**config.mk**
```make
export PLATFORM = ihp-sg13g2
export DESIGN_NAME = mem_port_arbiter
export DESIGN_NICKNAME = d
export VERILOG_FILES = /design/src/rtl/mem_port_arbiter_pkg.sv /design/src/rtl/mem_arb_starve_ctr.sv /design/src/rtl/mem_port_arbiter.sv
export SDC_FILE = /design/constraint.sdc
export NUM_CORES = 1
export LEC_CHECK = 0
export ABC_CLOCK_PERIOD_IN_PS = 6500
export BUFFER_PORTS_ARGS = -buffer_cell sg13g2_buf_2
export CORE_MARGIN = 25
export CORE_UTILIZATION = 35
export DETAILED_ROUTE_END_ITERATION = 10
export SETUP_SLACK_MARGIN = 0.15
export SLEW_MARGIN = 20
export SYNTH_ARGS = -nofsm -noshare
export SYNTH_HDL_FRONTEND = slang
export SYNTH_SLANG_ARGS = --single-unit
```
**constraint.sdc**
```tcl
create_clock -name clk -period 6.5 [get_ports clk]
set_input_delay 0 -clock clk [delete_from_list [all_inputs] [get_ports clk]]
set_output_delay 0 -clock clk [all_outputs]
set_load 0.01 [all_outputs]
```
**src/rtl/mem_port_arbiter_pkg.sv**
```systemverilog
// Shared types and constants for the external memory port arbiter.
package mem_port_arbiter_pkg;

    // Arbiter states: which transaction (if any) owns the external port.
    typedef enum logic [1:0] {
        ARB_IDLE  = 2'd0,
        ARB_FETCH = 2'd1,
        ARB_DATA  = 2'd2,
        ARB_DRAIN = 2'd3
    } arb_state_e;

    // Starvation counter width; holds limits up to 15.
    localparam int STARVE_CNT_W = 4;

endpackage

```
**src/rtl/mem_arb_starve_ctr.sv**
```systemverilog
// Saturating counter with clear, used to count data grants won while fetch waits.
module mem_arb_starve_ctr
    import mem_port_arbiter_pkg::*;
#(
    parameter int LIMIT = 4
) (
    input  logic clk,
    input  logic rst,
    input  logic clr_i,
    input  logic inc_i,
    output logic at_limit_o
);

    localparam logic [STARVE_CNT_W-1:0] LIMIT_W = STARVE_CNT_W'(LIMIT);

    logic [STARVE_CNT_W-1:0] cnt_q;
    logic [STARVE_CNT_W-1:0] cnt_d;

    // Next count: clear has priority, increment stops at the limit.
    always_comb begin
        cnt_d = cnt_q;
        if (clr_i) begin
            cnt_d = '0;
        end else if (inc_i && (cnt_q != LIMIT_W)) begin
            cnt_d = cnt_q + 1'b1;
        end
    end

    // Counter register.
    always_ff @(posedge clk or posedge rst) begin
        if (rst) begin
            cnt_q <= '0;
        end else begin
            cnt_q <= cnt_d;
        end
    end

    assign at_limit_o = (cnt_q == LIMIT_W);

endmodule

```
**src/rtl/mem_port_arbiter.sv**
```systemverilog
// Arbiter sharing one external memory port between instruction fetch and
// data access. Data normally wins; fetch is forced ahead once it has lost
// STARVE_LIMIT data grants in a row. Cancelled fetches are drained silently.
module mem_port_arbiter
    import mem_port_arbiter_pkg::*;
#(
    parameter int DATA_WIDTH   = 32,
    parameter int ADDR_WIDTH   = 32,
    parameter int STARVE_LIMIT = 4
) (
    input  logic                    clk,
    input  logic                    rst,
    input  logic                    fetch_req,
    input  logic [ADDR_WIDTH-1:0]   fetch_addr,
    input  logic                    fetch_cancel,
    output logic [DATA_WIDTH-1:0]   fetch_rdata,
    output logic                    fetch_done,
    input  logic                    mem_req,
    input  logic                    mem_we,
    input  logic [DATA_WIDTH/8-1:0] mem_be,
    input  logic [ADDR_WIDTH-1:0]   mem_addr,
    input  logic [DATA_WIDTH-1:0]   mem_wdata,
    output logic [DATA_WIDTH-1:0]   mem_rdata,
    output logic                    mem_done,
    output logic                    ext_req,
    output logic                    ext_we,
    output logic [DATA_WIDTH/8-1:0] ext_be,
    output logic [ADDR_WIDTH-1:0]   ext_addr,
    output logic [DATA_WIDTH-1:0]   ext_wdata,
    input  logic [DATA_WIDTH-1:0]   ext_rdata,
    input  logic                    ext_ready,
    output logic                    busy
);

    localparam int BE_WIDTH = DATA_WIDTH / 8;

    arb_state_e state_q, state_d;

    logic                  ext_we_q,    ext_we_d;
    logic [BE_WIDTH-1:0]   ext_be_q,    ext_be_d;
    logic [ADDR_WIDTH-1:0] ext_addr_q,  ext_addr_d;
    logic [DATA_WIDTH-1:0] ext_wdata_q, ext_wdata_d;
    logic [DATA_WIDTH-1:0] fetch_rdata_q, fetch_rdata_d;
    logic [DATA_WIDTH-1:0] mem_rdata_q,   mem_rdata_d;

    logic complete;
    logic arb_en;
    logic fetch_elig;
    logic data_elig;
    logic grant_fetch;
    logic grant_data;
    logic fetch_done_c;
    logic data_done_c;
    logic mem_read_done_c;
    logic starve_at_limit;
    logic starve_inc;
    logic starve_clr;

    // Completion, eligibility and grant decisions. A port whose access just
    // completed is masked because its request still reflects that access.
    // In DRAIN the fetch port is only masked by fetch_cancel itself.
    always_comb begin
        complete        = ext_ready && (state_q != ARB_IDLE);
        arb_en          = (state_q == ARB_IDLE) || complete;
        fetch_elig      = fetch_req && !fetch_cancel
                          && !(complete && (state_q == ARB_FETCH));
        data_elig       = mem_req && !(complete && (state_q == ARB_DATA));
        grant_fetch     = arb_en && fetch_elig && (!data_elig || starve_at_limit);
        grant_data      = arb_en && data_elig && !(fetch_elig && starve_at_limit);
        fetch_done_c    = complete && (state_q == ARB_FETCH) && !fetch_cancel;
        data_done_c     = complete && (state_q == ARB_DATA);
        mem_read_done_c = data_done_c && !ext_we_q;
        starve_inc      = grant_data && fetch_req && !fetch_cancel;
        starve_clr      = grant_fetch || !fetch_req;
    end

    // Next state and next external request fields.
    always_comb begin
        state_d       = state_q;
        ext_we_d      = ext_we_q;
        ext_be_d      = ext_be_q;
        ext_addr_d    = ext_addr_q;
        ext_wdata_d   = ext_wdata_q;
        fetch_rdata_d = fetch_rdata_q;
        mem_rdata_d   = mem_rdata_q;

        if (fetch_done_c) begin
            fetch_rdata_d = ext_rdata;
        end
        if (mem_read_done_c) begin
            mem_rdata_d = ext_rdata;
        end

        if (grant_fetch) begin
            state_d    = ARB_FETCH;
            ext_we_d   = 1'b0;
            ext_be_d   = '1;
            ext_addr_d = fetch_addr;
        end else if (grant_data) begin
            state_d     = ARB_DATA;
            ext_we_d    = mem_we;
            ext_be_d    = mem_be;
            ext_addr_d  = mem_addr;
            ext_wdata_d = mem_wdata;
        end else if (complete) begin
            state_d = ARB_IDLE;
        end else if ((state_q == ARB_FETCH) && fetch_cancel) begin
            state_d = ARB_DRAIN;
        end
    end

    // State and datapath registers.
    always_ff @(posedge clk or posedge rst) begin
        if (rst) begin
            state_q       <= ARB_IDLE;
            ext_we_q      <= 1'b0;
            ext_be_q      <= '0;
            ext_addr_q    <= '0;
            ext_wdata_q   <= '0;
            fetch_rdata_q <= '0;
            mem_rdata_q   <= '0;
        end else begin
            state_q       <= state_d;
            ext_we_q      <= ext_we_d;
            ext_be_q      <= ext_be_d;
            ext_addr_q    <= ext_addr_d;
            ext_wdata_q   <= ext_wdata_d;
            fetch_rdata_q <= fetch_rdata_d;
            mem_rdata_q   <= mem_rdata_d;
        end
    end

    mem_arb_starve_ctr #(
        .LIMIT (STARVE_LIMIT)
    ) u_starve_ctr (
        .clk        (clk),
        .rst        (rst),
        .clr_i      (starve_clr),
        .inc_i      (starve_inc),
        .at_limit_o (starve_at_limit)
    );

    // The external request is outstanding whenever the arbiter is not idle,
    // so it drops together with the state on reset.
    assign ext_req     = (state_q != ARB_IDLE);
    assign busy        = (state_q != ARB_IDLE);
    assign ext_we      = ext_we_q;
    assign ext_be      = ext_be_q;
    assign ext_addr    = ext_addr_q;
    assign ext_wdata   = ext_wdata_q;
    assign fetch_done  = fetch_done_c;
    assign mem_done    = !mem_req || data_done_c;
    assign fetch_rdata = fetch_done_c ? ext_rdata : fetch_rdata_q;
    assign mem_rdata   = mem_read_done_c ? ext_rdata : mem_rdata_q;

endmodule

```
==> results of run 1 <==
-- registers in the layout (all words and copies together) (netlist names) --
register	flops
u_starve_ctr.cnt_q	4
ext_be	4
ext_addr	32
ext_wdata	32
fetch_rdata_q	32
mem_rdata_q	32
ext_we	1
state_q	2
-- power groups by stage --
stage                     registers [mW]  clock network [mW]  logic, mW
final                               1.76                1.04      0.985
after global routing                1.78                1.10       1.05
after floorplan                     1.78                   0      0.404
after global placement              1.76                   0      0.839
after detailed placement            1.76                   0      0.846
after CTS                           1.76                1.05      0.985
-- stage by stage --
stage | std cells | utilization
CTS | 880 | 0.575
floorplan | 382 | -
finish | 880 | 0.575
global route | 880 | 0.575
detailed placement | 683 | 0.446
global placement | 683 | 0.446
-- worst max-delay path, stage by stage, from the launching register on --
cell,delay [ns]
dfrbpq_1,0.23
or2_1,0.14
nor4_1,0.06
nor4_2,0.22
buf_1,0.22
buf_1,0.27
buf_1,0.25
mux2_1,0.21
mux2_1,0.12
dlygate4sd3_1,0.39
-- per-layer routing --
layer / global-route usage / share of wire
Metal2: 0.197 / 0.55
Metal3: 0.118 / 0.42
Metal4: 0.00155 / 0.021
Metal5: 0 / 0
-- path summary, 6_finish.rpt --
| check | slack (ns) | end |
|---|---|---|
| hold / removal | 0.04 | state_q[1]$_DFFE_PP0P_ |
| setup reg to reg | 4.26 | ext_addr[16]$_DFFE_PP0P_ |
| hold reg to reg | 0.32 | ext_wdata[4]$_DFFE_PP0P_ |
| max in group asynchronous | 5.34 | mem_rdata_q[30]$_DFF_PP0_ |
| min in group asynchronous | 0.12 | fetch_rdata_q[31]$_DFF_PP0_ |
| setup / recovery | 4.26 | ext_addr[16]$_DFFE_PP0P_ |
-- kinds of logic after synthesis --
group	share of synthesized area
xor+xnor	0.00411
compound gates	0.0128
mux	0.276
flops	0.643
simple gates	0.0343
buf+inv	0.0303
-- layout by cell type (no fill, tap or decap), types with 2 or more instances in the layout --
master and n:
a21o_1 2, a21oi_1 4, a221oi_1 2, and2_1 2, buf_1 47, buf_16 16, buf_2 275, buf_8 33
dfrbpq_1 139, dlygate4sd3_1 137, inv_1 18, mux2_1 161, nand2_1 9, nand2b_1 6, nand2b_2 2, nand3_1 5
nor2_2 2, nor3_1 5, nor4_1 2, o21ai_1 5, xor2_1 3
-- layout make-up --
cell class                 count  area, sq um
fill                        1406        12500
sequential                   139         6810
timing repair buffer         459         5070
multi-input combinational    215         3460
clock buffer                  49         1500
clock inverter                11         59.9
inverter                       7         38.1
-- cells in the mapped netlist --
| library cell | count |
|---|---|
| nand2b_2 | 2 |
| a21o_1 | 2 |
| o21ai_1 | 5 |
| inv_1 | 7 |
| mux2_1 | 161 |
| nor2_2 | 2 |
| buf_1 | 6 |
| nand2_1 | 9 |
| nand3_1 | 5 |
| nor4_2 | 1 |
| buf_2 | 6 |
| dfrbpq_1 | 139 |
| nand2b_1 | 6 |
| xor2_1 | 3 |
| and2_1 | 2 |
| a21oi_1 | 4 |
| or2_1 | 1 |
| nor3_1 | 5 |
| nor4_1 | 2 |
| buf_8 | 6 |
| a221oi_1 | 2 |
| or3_1 | 1 |
| nand4_1 | 1 |
| nor2_1 | 1 |
| buf_4 | 3 |
-- what timing repair did --
action,4_1_cts,5_1_grt
hold endpoints to repair,139,0
setup endpoints to repair,0,0
hold buffers,137,0
==> reports/qor.txt, run 1 <==
Final clock skew: 0.00655 ns
Port Buf Inserts: 275
Yosys warnings: 1
Ports: 276
Highest Clock Rate: 446 MHz
Status: complete, but fails checks
Rel. slew slack: 0.891
Synth-to-Final Area Change: 60.0%
Pre-CTS setup slack: 4.53 ns
Crit path from: u_starve_ctr.cnt_q[1]$_DFFE_PP0P_
Drt wl/cell: 34.1 um
CP arrival: 2.48 ns
Min-delay worst type: input pin to flop
Setup ws final: 4.26 ns
Max-Cap Viols: 0
Initial DRC count: 195
Setup Fix Bufs, Post-CTS: 0
Antenna violations before repair: 0
Post-synth top area share: 0.643
Share of layout cells above drive strength 1: 0.374
Pwr Total: 3.79 mW
Critical Path RT: 6.74 ns
Routed Antenna Nets: 0
Power Internal: 2.97 mW
Nets: 1010
Mapped Cells: 382
Die Ht: 224 um
NetSw: 0.811 mW
Clock tree buffer depth: 3
Max Slew Vio Count: 0
Final worst path period share: 0.345
Root Buffer: buf_8
Drt drc: 0
Vias in the first global route: 5337
DPL Wire Length: 22300 um
Initial core utilization: 0.359
Max-fanout violation count: 1
Worst reg2reg path depth: 9
First-pass GRT wire length: 43200 um
Crit-path max FO: 8
Synth Area per Inst: 27.7 sq um
P_leak: 970 nW
CTS tree: done
Top post-synthesis cells by area: dfrbpq_1, mux2_1, buf_8
Final min period: 2.24 ns
Ant diodes: 0
Crit end category: flop
Post-route design area: 16900 sq um
Synth Net Count: 521
Setup crit start kind: flop
Row count: 45
Critical path type: flop to flop
Placeable Area: 29500 sq um
Final GP Congestion: 0.585
Clock share of power: 0.275
Synth unique cells: 25
GRT overflow: 0
Htree depth: 5
Violated checks: max-fanout violations
Pin slew with the least headroom to its limit: 0.274 ns
Worst R2R Start: u_starve_ctr.cnt_q[1]$_DFFE_PP0P_
RSZ-0062 raised after global routing: false
Wire length on Metal4: 616 um
Mapped Area: 10600 sq um
Vias per cell: 5.57
Tapcells inserted: 0
VDD IR-drop max: 2290 uV
Post-CTS Resized: 0
Die area: 50200 sq um
Cell area after placement: 13100 sq um
CTS sink cnt: 139
Vias: 4904
Hold path startpoint: fetch_cancel
Final setup vio count: 0
DRT Pass-1 Iters: 4
DIE WIDTH: 224 um
Sequential share of power: 0.464
Synth Register Bits: 139
GR Util All Layers: 0.0771
CTS buffer count: 49
Final hold violation count: 0
Setup Total Neg Slack: 0 ns
DRT Metal2 WL: 16700 um
Power density cells: 223 nW/um^2
Total routed wirelength: 30000 um
Comb pwr share: 0.260
WHS Path Cells: 5
Top cell type by total area after synthesis: dfrbpq_1
Post-synthesis sequential area ratio: 0.643
Largest net degree at the start of global routing: 17
Clock-pin slew on the worst setup and hold paths: 0.02 ns
WL Metal3: 12800 um
Final Hold Slack: 0.0424 ns
Clock latency on the worst-skew pair: 0.37 ns
Switching share of power: 0.214
(Power assumes the default switching activity.)
==> run 2: changes to the inputs <==
ABC_CLOCK_PERIOD_IN_PS = 2200   (was 6500)
clock period = 2.2 ns   (was 6.5 ns; I/O delays follow)
==> run 2 against run 1 <==
Sequential cell count did not move; clock power increased to 3.0 times the previous value; the run still ends with max-fanout violations unresolved; combinational power rose to 3.0 times the previous value; sequential power increased to 3.0 times the previous value.
==> reports/qor.txt, run 2 (synthesized netlist as in run 1, its figures left out) <==
Status: complete, but fails checks
Violated checks: max-fanout violations
Final clock skew: 0.00794 ns
Min-delay worst type: input pin to asynchronous set/reset pin
Drt wl/cell: 35.0 um
Final setup vio count: 0
Pin slew with the least headroom to its limit: 0.271 ns
GRT overflow: 0
Htree depth: 5
Worst R2R Start: u_starve_ctr.cnt_q[1]$_DFFE_PP0P_
Drt drc: 0
Fillcell total: 1381
Ports: 276
CTS tree: done
Port Buf Inserts: 275
Pwr Total: 11.2 mW
Cell area after placement: 13200 sq um
Highest Clock Rate: 530 MHz
Setup crit start kind: flop
CTS buffer count: 49
Total routed wirelength: 31000 um
First-pass GRT wire length: 44500 um
Pre-CTS setup slack: 0.657 ns
Antenna violations before repair: 0
Wire length on Metal4: 343 um
Ant diodes: 0
VDD IR-drop max: 11300 uV
CTS sink cnt: 139
DIE WIDTH: 224 um
Power density cells: 660 nW/um^2
Post-route design area: 17000 sq um
Reg area: 6810 sq um
Commonest non-fill, non-tap cell in the layout: buf_2
DPL Wire Length: 23000 um
Vias in the first global route: 5353
Placeable Area: 29500 sq um
Max Slew Vio Count: 0
Clock tree buffer depth: 3
Post-CTS Resized: 0
RSZ-0062 raised after global routing: false
Area of the multi-input gates: 3460 sq um
Share of layout cells above drive strength 1: 0.380
Die area: 50200 sq um
Critical Path RT: 2.44 ns
Final Hold Slack: 0.0614 ns
DRT Metal2 WL: 17600 um
Initial DRC count: 233
Crit end category: flop
Max-Cap Viols: 0
Core Util, Final: 0.577
Largest net degree at the start of global routing: 17
P_leak: 971 nW
Final GP Congestion: 0.581
Nets: 1016
Fin cells: 886
Root Buffer: buf_8
Setup ws final: 0.314 ns
Max-fanout violation count: 1
Routed Antenna Nets: 0
DP Cell Count: 688
GR Util All Layers: 0.0800
Final hold violation count: 0
Die Ht: 224 um
Setup Total Neg Slack: 0 ns
Vias: 4860
Crit-path max FO: 8
Tapcells inserted: 0
Crit path from: u_starve_ctr.cnt_q[1]$_DFFE_PP0P_
Final worst path period share: 0.857
CP arrival: 2.13 ns
Flop2flop setup slack: 0.31 ns
Initial core utilization: 0.359
Rel. slew slack: 0.892
WL Metal3: 13100 um
Vias per cell: 5.49
DRT Pass-1 Iters: 4
Most frequent cells in the layout: buf_2, mux2_1, dfrbpq_1
Synth-to-Final Area Change: 60.6%
Critical path type: flop to flop
Row count: 45
Worst reg2reg path depth: 8
Clock latency on the worst-skew pair: 0.37 ns
Clock-pin slew on the worst setup and hold paths: 0.03 ns
Final min period: 1.89 ns
[run 2: changes by cell type in the layout (fill, tap and decap cells not counted), sizes merged]
cell	delta
buf	+5
dlygate4sd3	+1
[run 2: final timing paths]
check,endpoint
worst max-delay path,ext_addr[10]$_DFFE_PP0P_
max in group asynchronous,mem_rdata_q[5]$_DFF_PP0_
worst min-delay path,fetch_rdata_q[22]$_DFF_PP0_
worst max register to register,ext_addr[10]$_DFFE_PP0P_
min in group clk,state_q[0]$_DFFE_PP0P_
worst min register to register,ext_wdata[4]$_DFFE_PP0P_
[run 2: per-layer routing]
layer   share of wire  vias up  GRT usage
Metal3           0.42       63      0.121
Metal2           0.57     2323      0.206
Metal4          0.011        0    0.00146
Metal1              -     2474          -
Metal5              0        -          0
[run 2: timing repair]
action,4_1_cts,5_1_grt
setup buffers,0,0
hold endpoints to repair,139,0
hold buffers,138,0
[run 2: worst max-delay path: stages, from the launching register on]
cell           delay (ns)
dfrbpq_1             0.22
or2_1                0.14
o21ai_1              0.08
o21ai_1              0.06
a21o_1               0.31
buf_2                0.21
buf_1                0.18
mux2_1               0.19
dlygate4sd3_1        0.37
[run 2: area by class of cell]
cell class	count	area share
Clock buffer	49	0.0884
Inverter	7	0.00235
Multi-Input combinational cell	215	0.204
Timing Repair Buffer	465	0.302
Clock inverter	11	0.00352
Sequential cell	139	0.400
[run 2: report_power, final]
group	switching, mW	internal, mW	total [mW]
logic	1.21	1.72	2.93
clock network	0.921	2.17	3.09
registers	0.304	4.90	5.21
==> run 3: changes to the inputs <==
ABC_AREA = 1   (was unset)
==> run 3 against run 2 <==
The run still ends with max-fanout violations unresolved; critical endpoint unchanged; clock power hardly changed; utilization is 1.5 points lower; die area is 4.4% higher; via count is 21% higher; sequential cell count stayed put; setup slack better by 0.055 ns; clock skew is 0.0028 ns lower; non-clock buffer count is 19 higher.
==> reports/qor.txt, run 3 <==
Max Slew Vio Count: 0
Pre-CTS setup slack: 0.764 ns
Worst flop-to-flop path endpoint: ext_addr[10]$_DFFE_PP0P_
Synth Area per Inst: 18.5 sq um
Crit path from: state_q[1]$_DFFE_PP0P_
Critical Path RT: 2.44 ns
Min-delay worst type: input pin to asynchronous set/reset pin
Initial DRC count: 276
Total routed wirelength: 32300 um
Most instantiated cells after synthesis: dfrbpq_1, nand2_1, nand3_1, nor2_1, inv_1
Post-synthesis sequential area ratio: 0.608
Mapped Area: 11200 sq um
Most frequent cells in the layout: buf_2, dfrbpq_1, dlygate4sd3_1
Worst R2R Start: state_q[1]$_DFFE_PP0P_
Root Buffer: buf_8
Max-fanout violation count: 1
Commonest non-fill, non-tap cell in the layout: buf_2
Die area: 52400 sq um
Crit-path max FO: 8
Drt wl/cell: 29.0 um
Share of layout cells above drive strength 1: 0.309
Final setup vio count: 0
Clock share of power: 0.265
Nets: 1242
CTS tree: done
Synth Register Bits: 139
Top-count cell post-synth: dfrbpq_1
Vias: 5871
Vias in the first global route: 6319
P_leak: 1020 nW
Htree depth: 5
Ant diodes: 0
Power density cells: 667 nW/um^2
Setup Total Neg Slack: 0 ns
Status: complete, but fails checks
Final clock skew: 0.00510 ns
Synth unique cells: 23
Crit end category: flop
Primary FF master, synth: dfrbpq_1
DIE WIDTH: 229 um
Power Internal: 8.77 mW
Placeable Area: 31000 sq um
Switching share of power: 0.245
Top post-synthesis cells by area: dfrbpq_1, nand2_1, nand3_1
NetSw: 2.84 mW
Row count: 46
Final Hold Slack: 0.0479 ns
Fillcell total: 1594
Drt drc: 0
Setup ws final: 0.369 ns
RSZ-0062 raised after global routing: false
Setup crit start kind: flop
DRT Pass-1 Iters: 4
Final hold violation count: 0
Flop2flop setup slack: 0.37 ns
Antenna violations before repair: 0
Synth Net Count: 746
Post-CTS Resized: 0
Synth-to-Final Area Change: 55.5%
Critical path type: flop to flop
Final GP Congestion: 0.618
Yosys warnings: 1
Worst reg2reg path depth: 11
Pin slew with the least headroom to its limit: 0.364 ns
Die Ht: 229 um
Top cell type by total area after synthesis: dfrbpq_1
Final worst path period share: 0.832
DPL Wire Length: 23900 um
Largest net degree at the start of global routing: 17
Mapped Cells: 607
Routed Antenna Nets: 0
Setup Fix Bufs, Post-CTS: 0
Max-Cap Viols: 0
Ports: 276
CP arrival: 2.07 ns
VDD IR-drop max: 9250 uV
Clock latency on the worst-skew pair: 0.36 ns
Clock-pin slew on the worst setup and hold paths: 0.03 ns
Pwr Total: 11.6 mW
Tapcells inserted: 0
Vias per cell: 5.28
Initial core utilization: 0.362
CTS buffer count: 49
First-pass GRT wire length: 46900 um
Post-synth top area share: 0.608
Final min period: 1.83 ns
GR Util All Layers: 0.0803
Highest Clock Rate: 546 MHz
CTS sink cnt: 139
Violated checks: max-fanout violations
Clock tree buffer depth: 3
Port Buf Inserts: 275
Rel. slew slack: 0.855
Sequential share of power: 0.457
GRT overflow: 0
Comb pwr share: 0.278
==> run 3: cell count changes after synthesis, sizes merged, moves of 7 or more <==
| cell | delta |
|---|---|
| a21oi | +34 |
| buf | +18 |
| inv | +39 |
| mux2 | -129 |
| nand2 | +107 |
| nand2b | -7 |
| nand3 | +66 |
| nor2 | +44 |
| nor2b | +34 |
| o21ai | +32 |
==> run 3: layout make-up <==
class	count	area (sq um)	area share
clock buffer	49	1500	0.0864
clock inverter	11	59.9	0.00344
timing repair buffer	484	5240	0.301
inverter	46	270	0.0155
sequential	139	6810	0.391
multi-input combinational	383	3540	0.203
==> run 3: worst max-delay path, stage by stage (launching register included) <==
cell and delay [ns]:
dfrbpq_1 0.22, nand2_1 0.06, nor2_2 0.04, nor2b_2 0.10
nand2_1 0.08, nand2_2 0.10, buf_1 0.19, buf_1 0.18
buf_1 0.19, nand3_1 0.11, nand3_1 0.06, dlygate4sd3_1 0.38
==> run 3: cell families after synthesis <==
group,share of synthesized area
muxes,0.0518
DFF,0.608
AOI/OAI and AO/OA,0.0607
buffers and inverters,0.0763
and+or+nand+nor,0.201
xor gates and xnor gates,0.00259
==> run 3: power groups by stage <==
stage	clock, mW	combinational, mW	sequential [mW]
global placement	0	2.74	5.31
detailed placement	0	2.76	5.33
finish	3.07	3.23	5.31
floorplan	0	1.26	5.39
global route	3.23	3.49	5.38
CTS	3.11	3.20	5.30
==> run 3: metrics by stage <==
step | area [sq um] | cells | utilization
floorplan | 11200 | 607 | -
global placement | 13600 | 917 | 0.441
detailed placement | 13600 | 917 | 0.441
CTS | 17400 | 1112 | 0.563
global route | 17400 | 1112 | 0.563
finish | 17400 | 1112 | 0.563
==> run 3: per-layer routing <==
metal | vias to the layer above | wire (um) | track usage
Metal3 | 70 | 15200 | 0.137
Metal2 | 2713 | 16800 | 0.189
Metal4 | 0 | 355 | 0.000675
Metal1 | 3088 | - | -
Metal5 | - | 0 | 0
==> run 3: worst max path at each step <==
| stage | end | cells after the start |
|---|---|---|
| 4_1_cts | ext_addr[5]$_DFFE_PP0P_ | 11 |
| 6_report | ext_addr[10]$_DFFE_PP0P_ | 11 |
| 3_3_place_gp | fetch_rdata_q[27]$_DFF_PP0_ | 7 |
| 5_1_grt | ext_addr[10]$_DFFE_PP0P_ | 11 |
| 3_5_place_dp | mem_rdata_q[22]$_DFF_PP0_ | 7 |
| 2_1_floorplan | ext_addr[0]$_DFFE_PP0P_ | 1 |
==> run 3: what timing repair did <==
action,CTS,global route
hold endpoints to repair,139,0
hold buffers,135,0
endpoints found under the setup margin,0,0
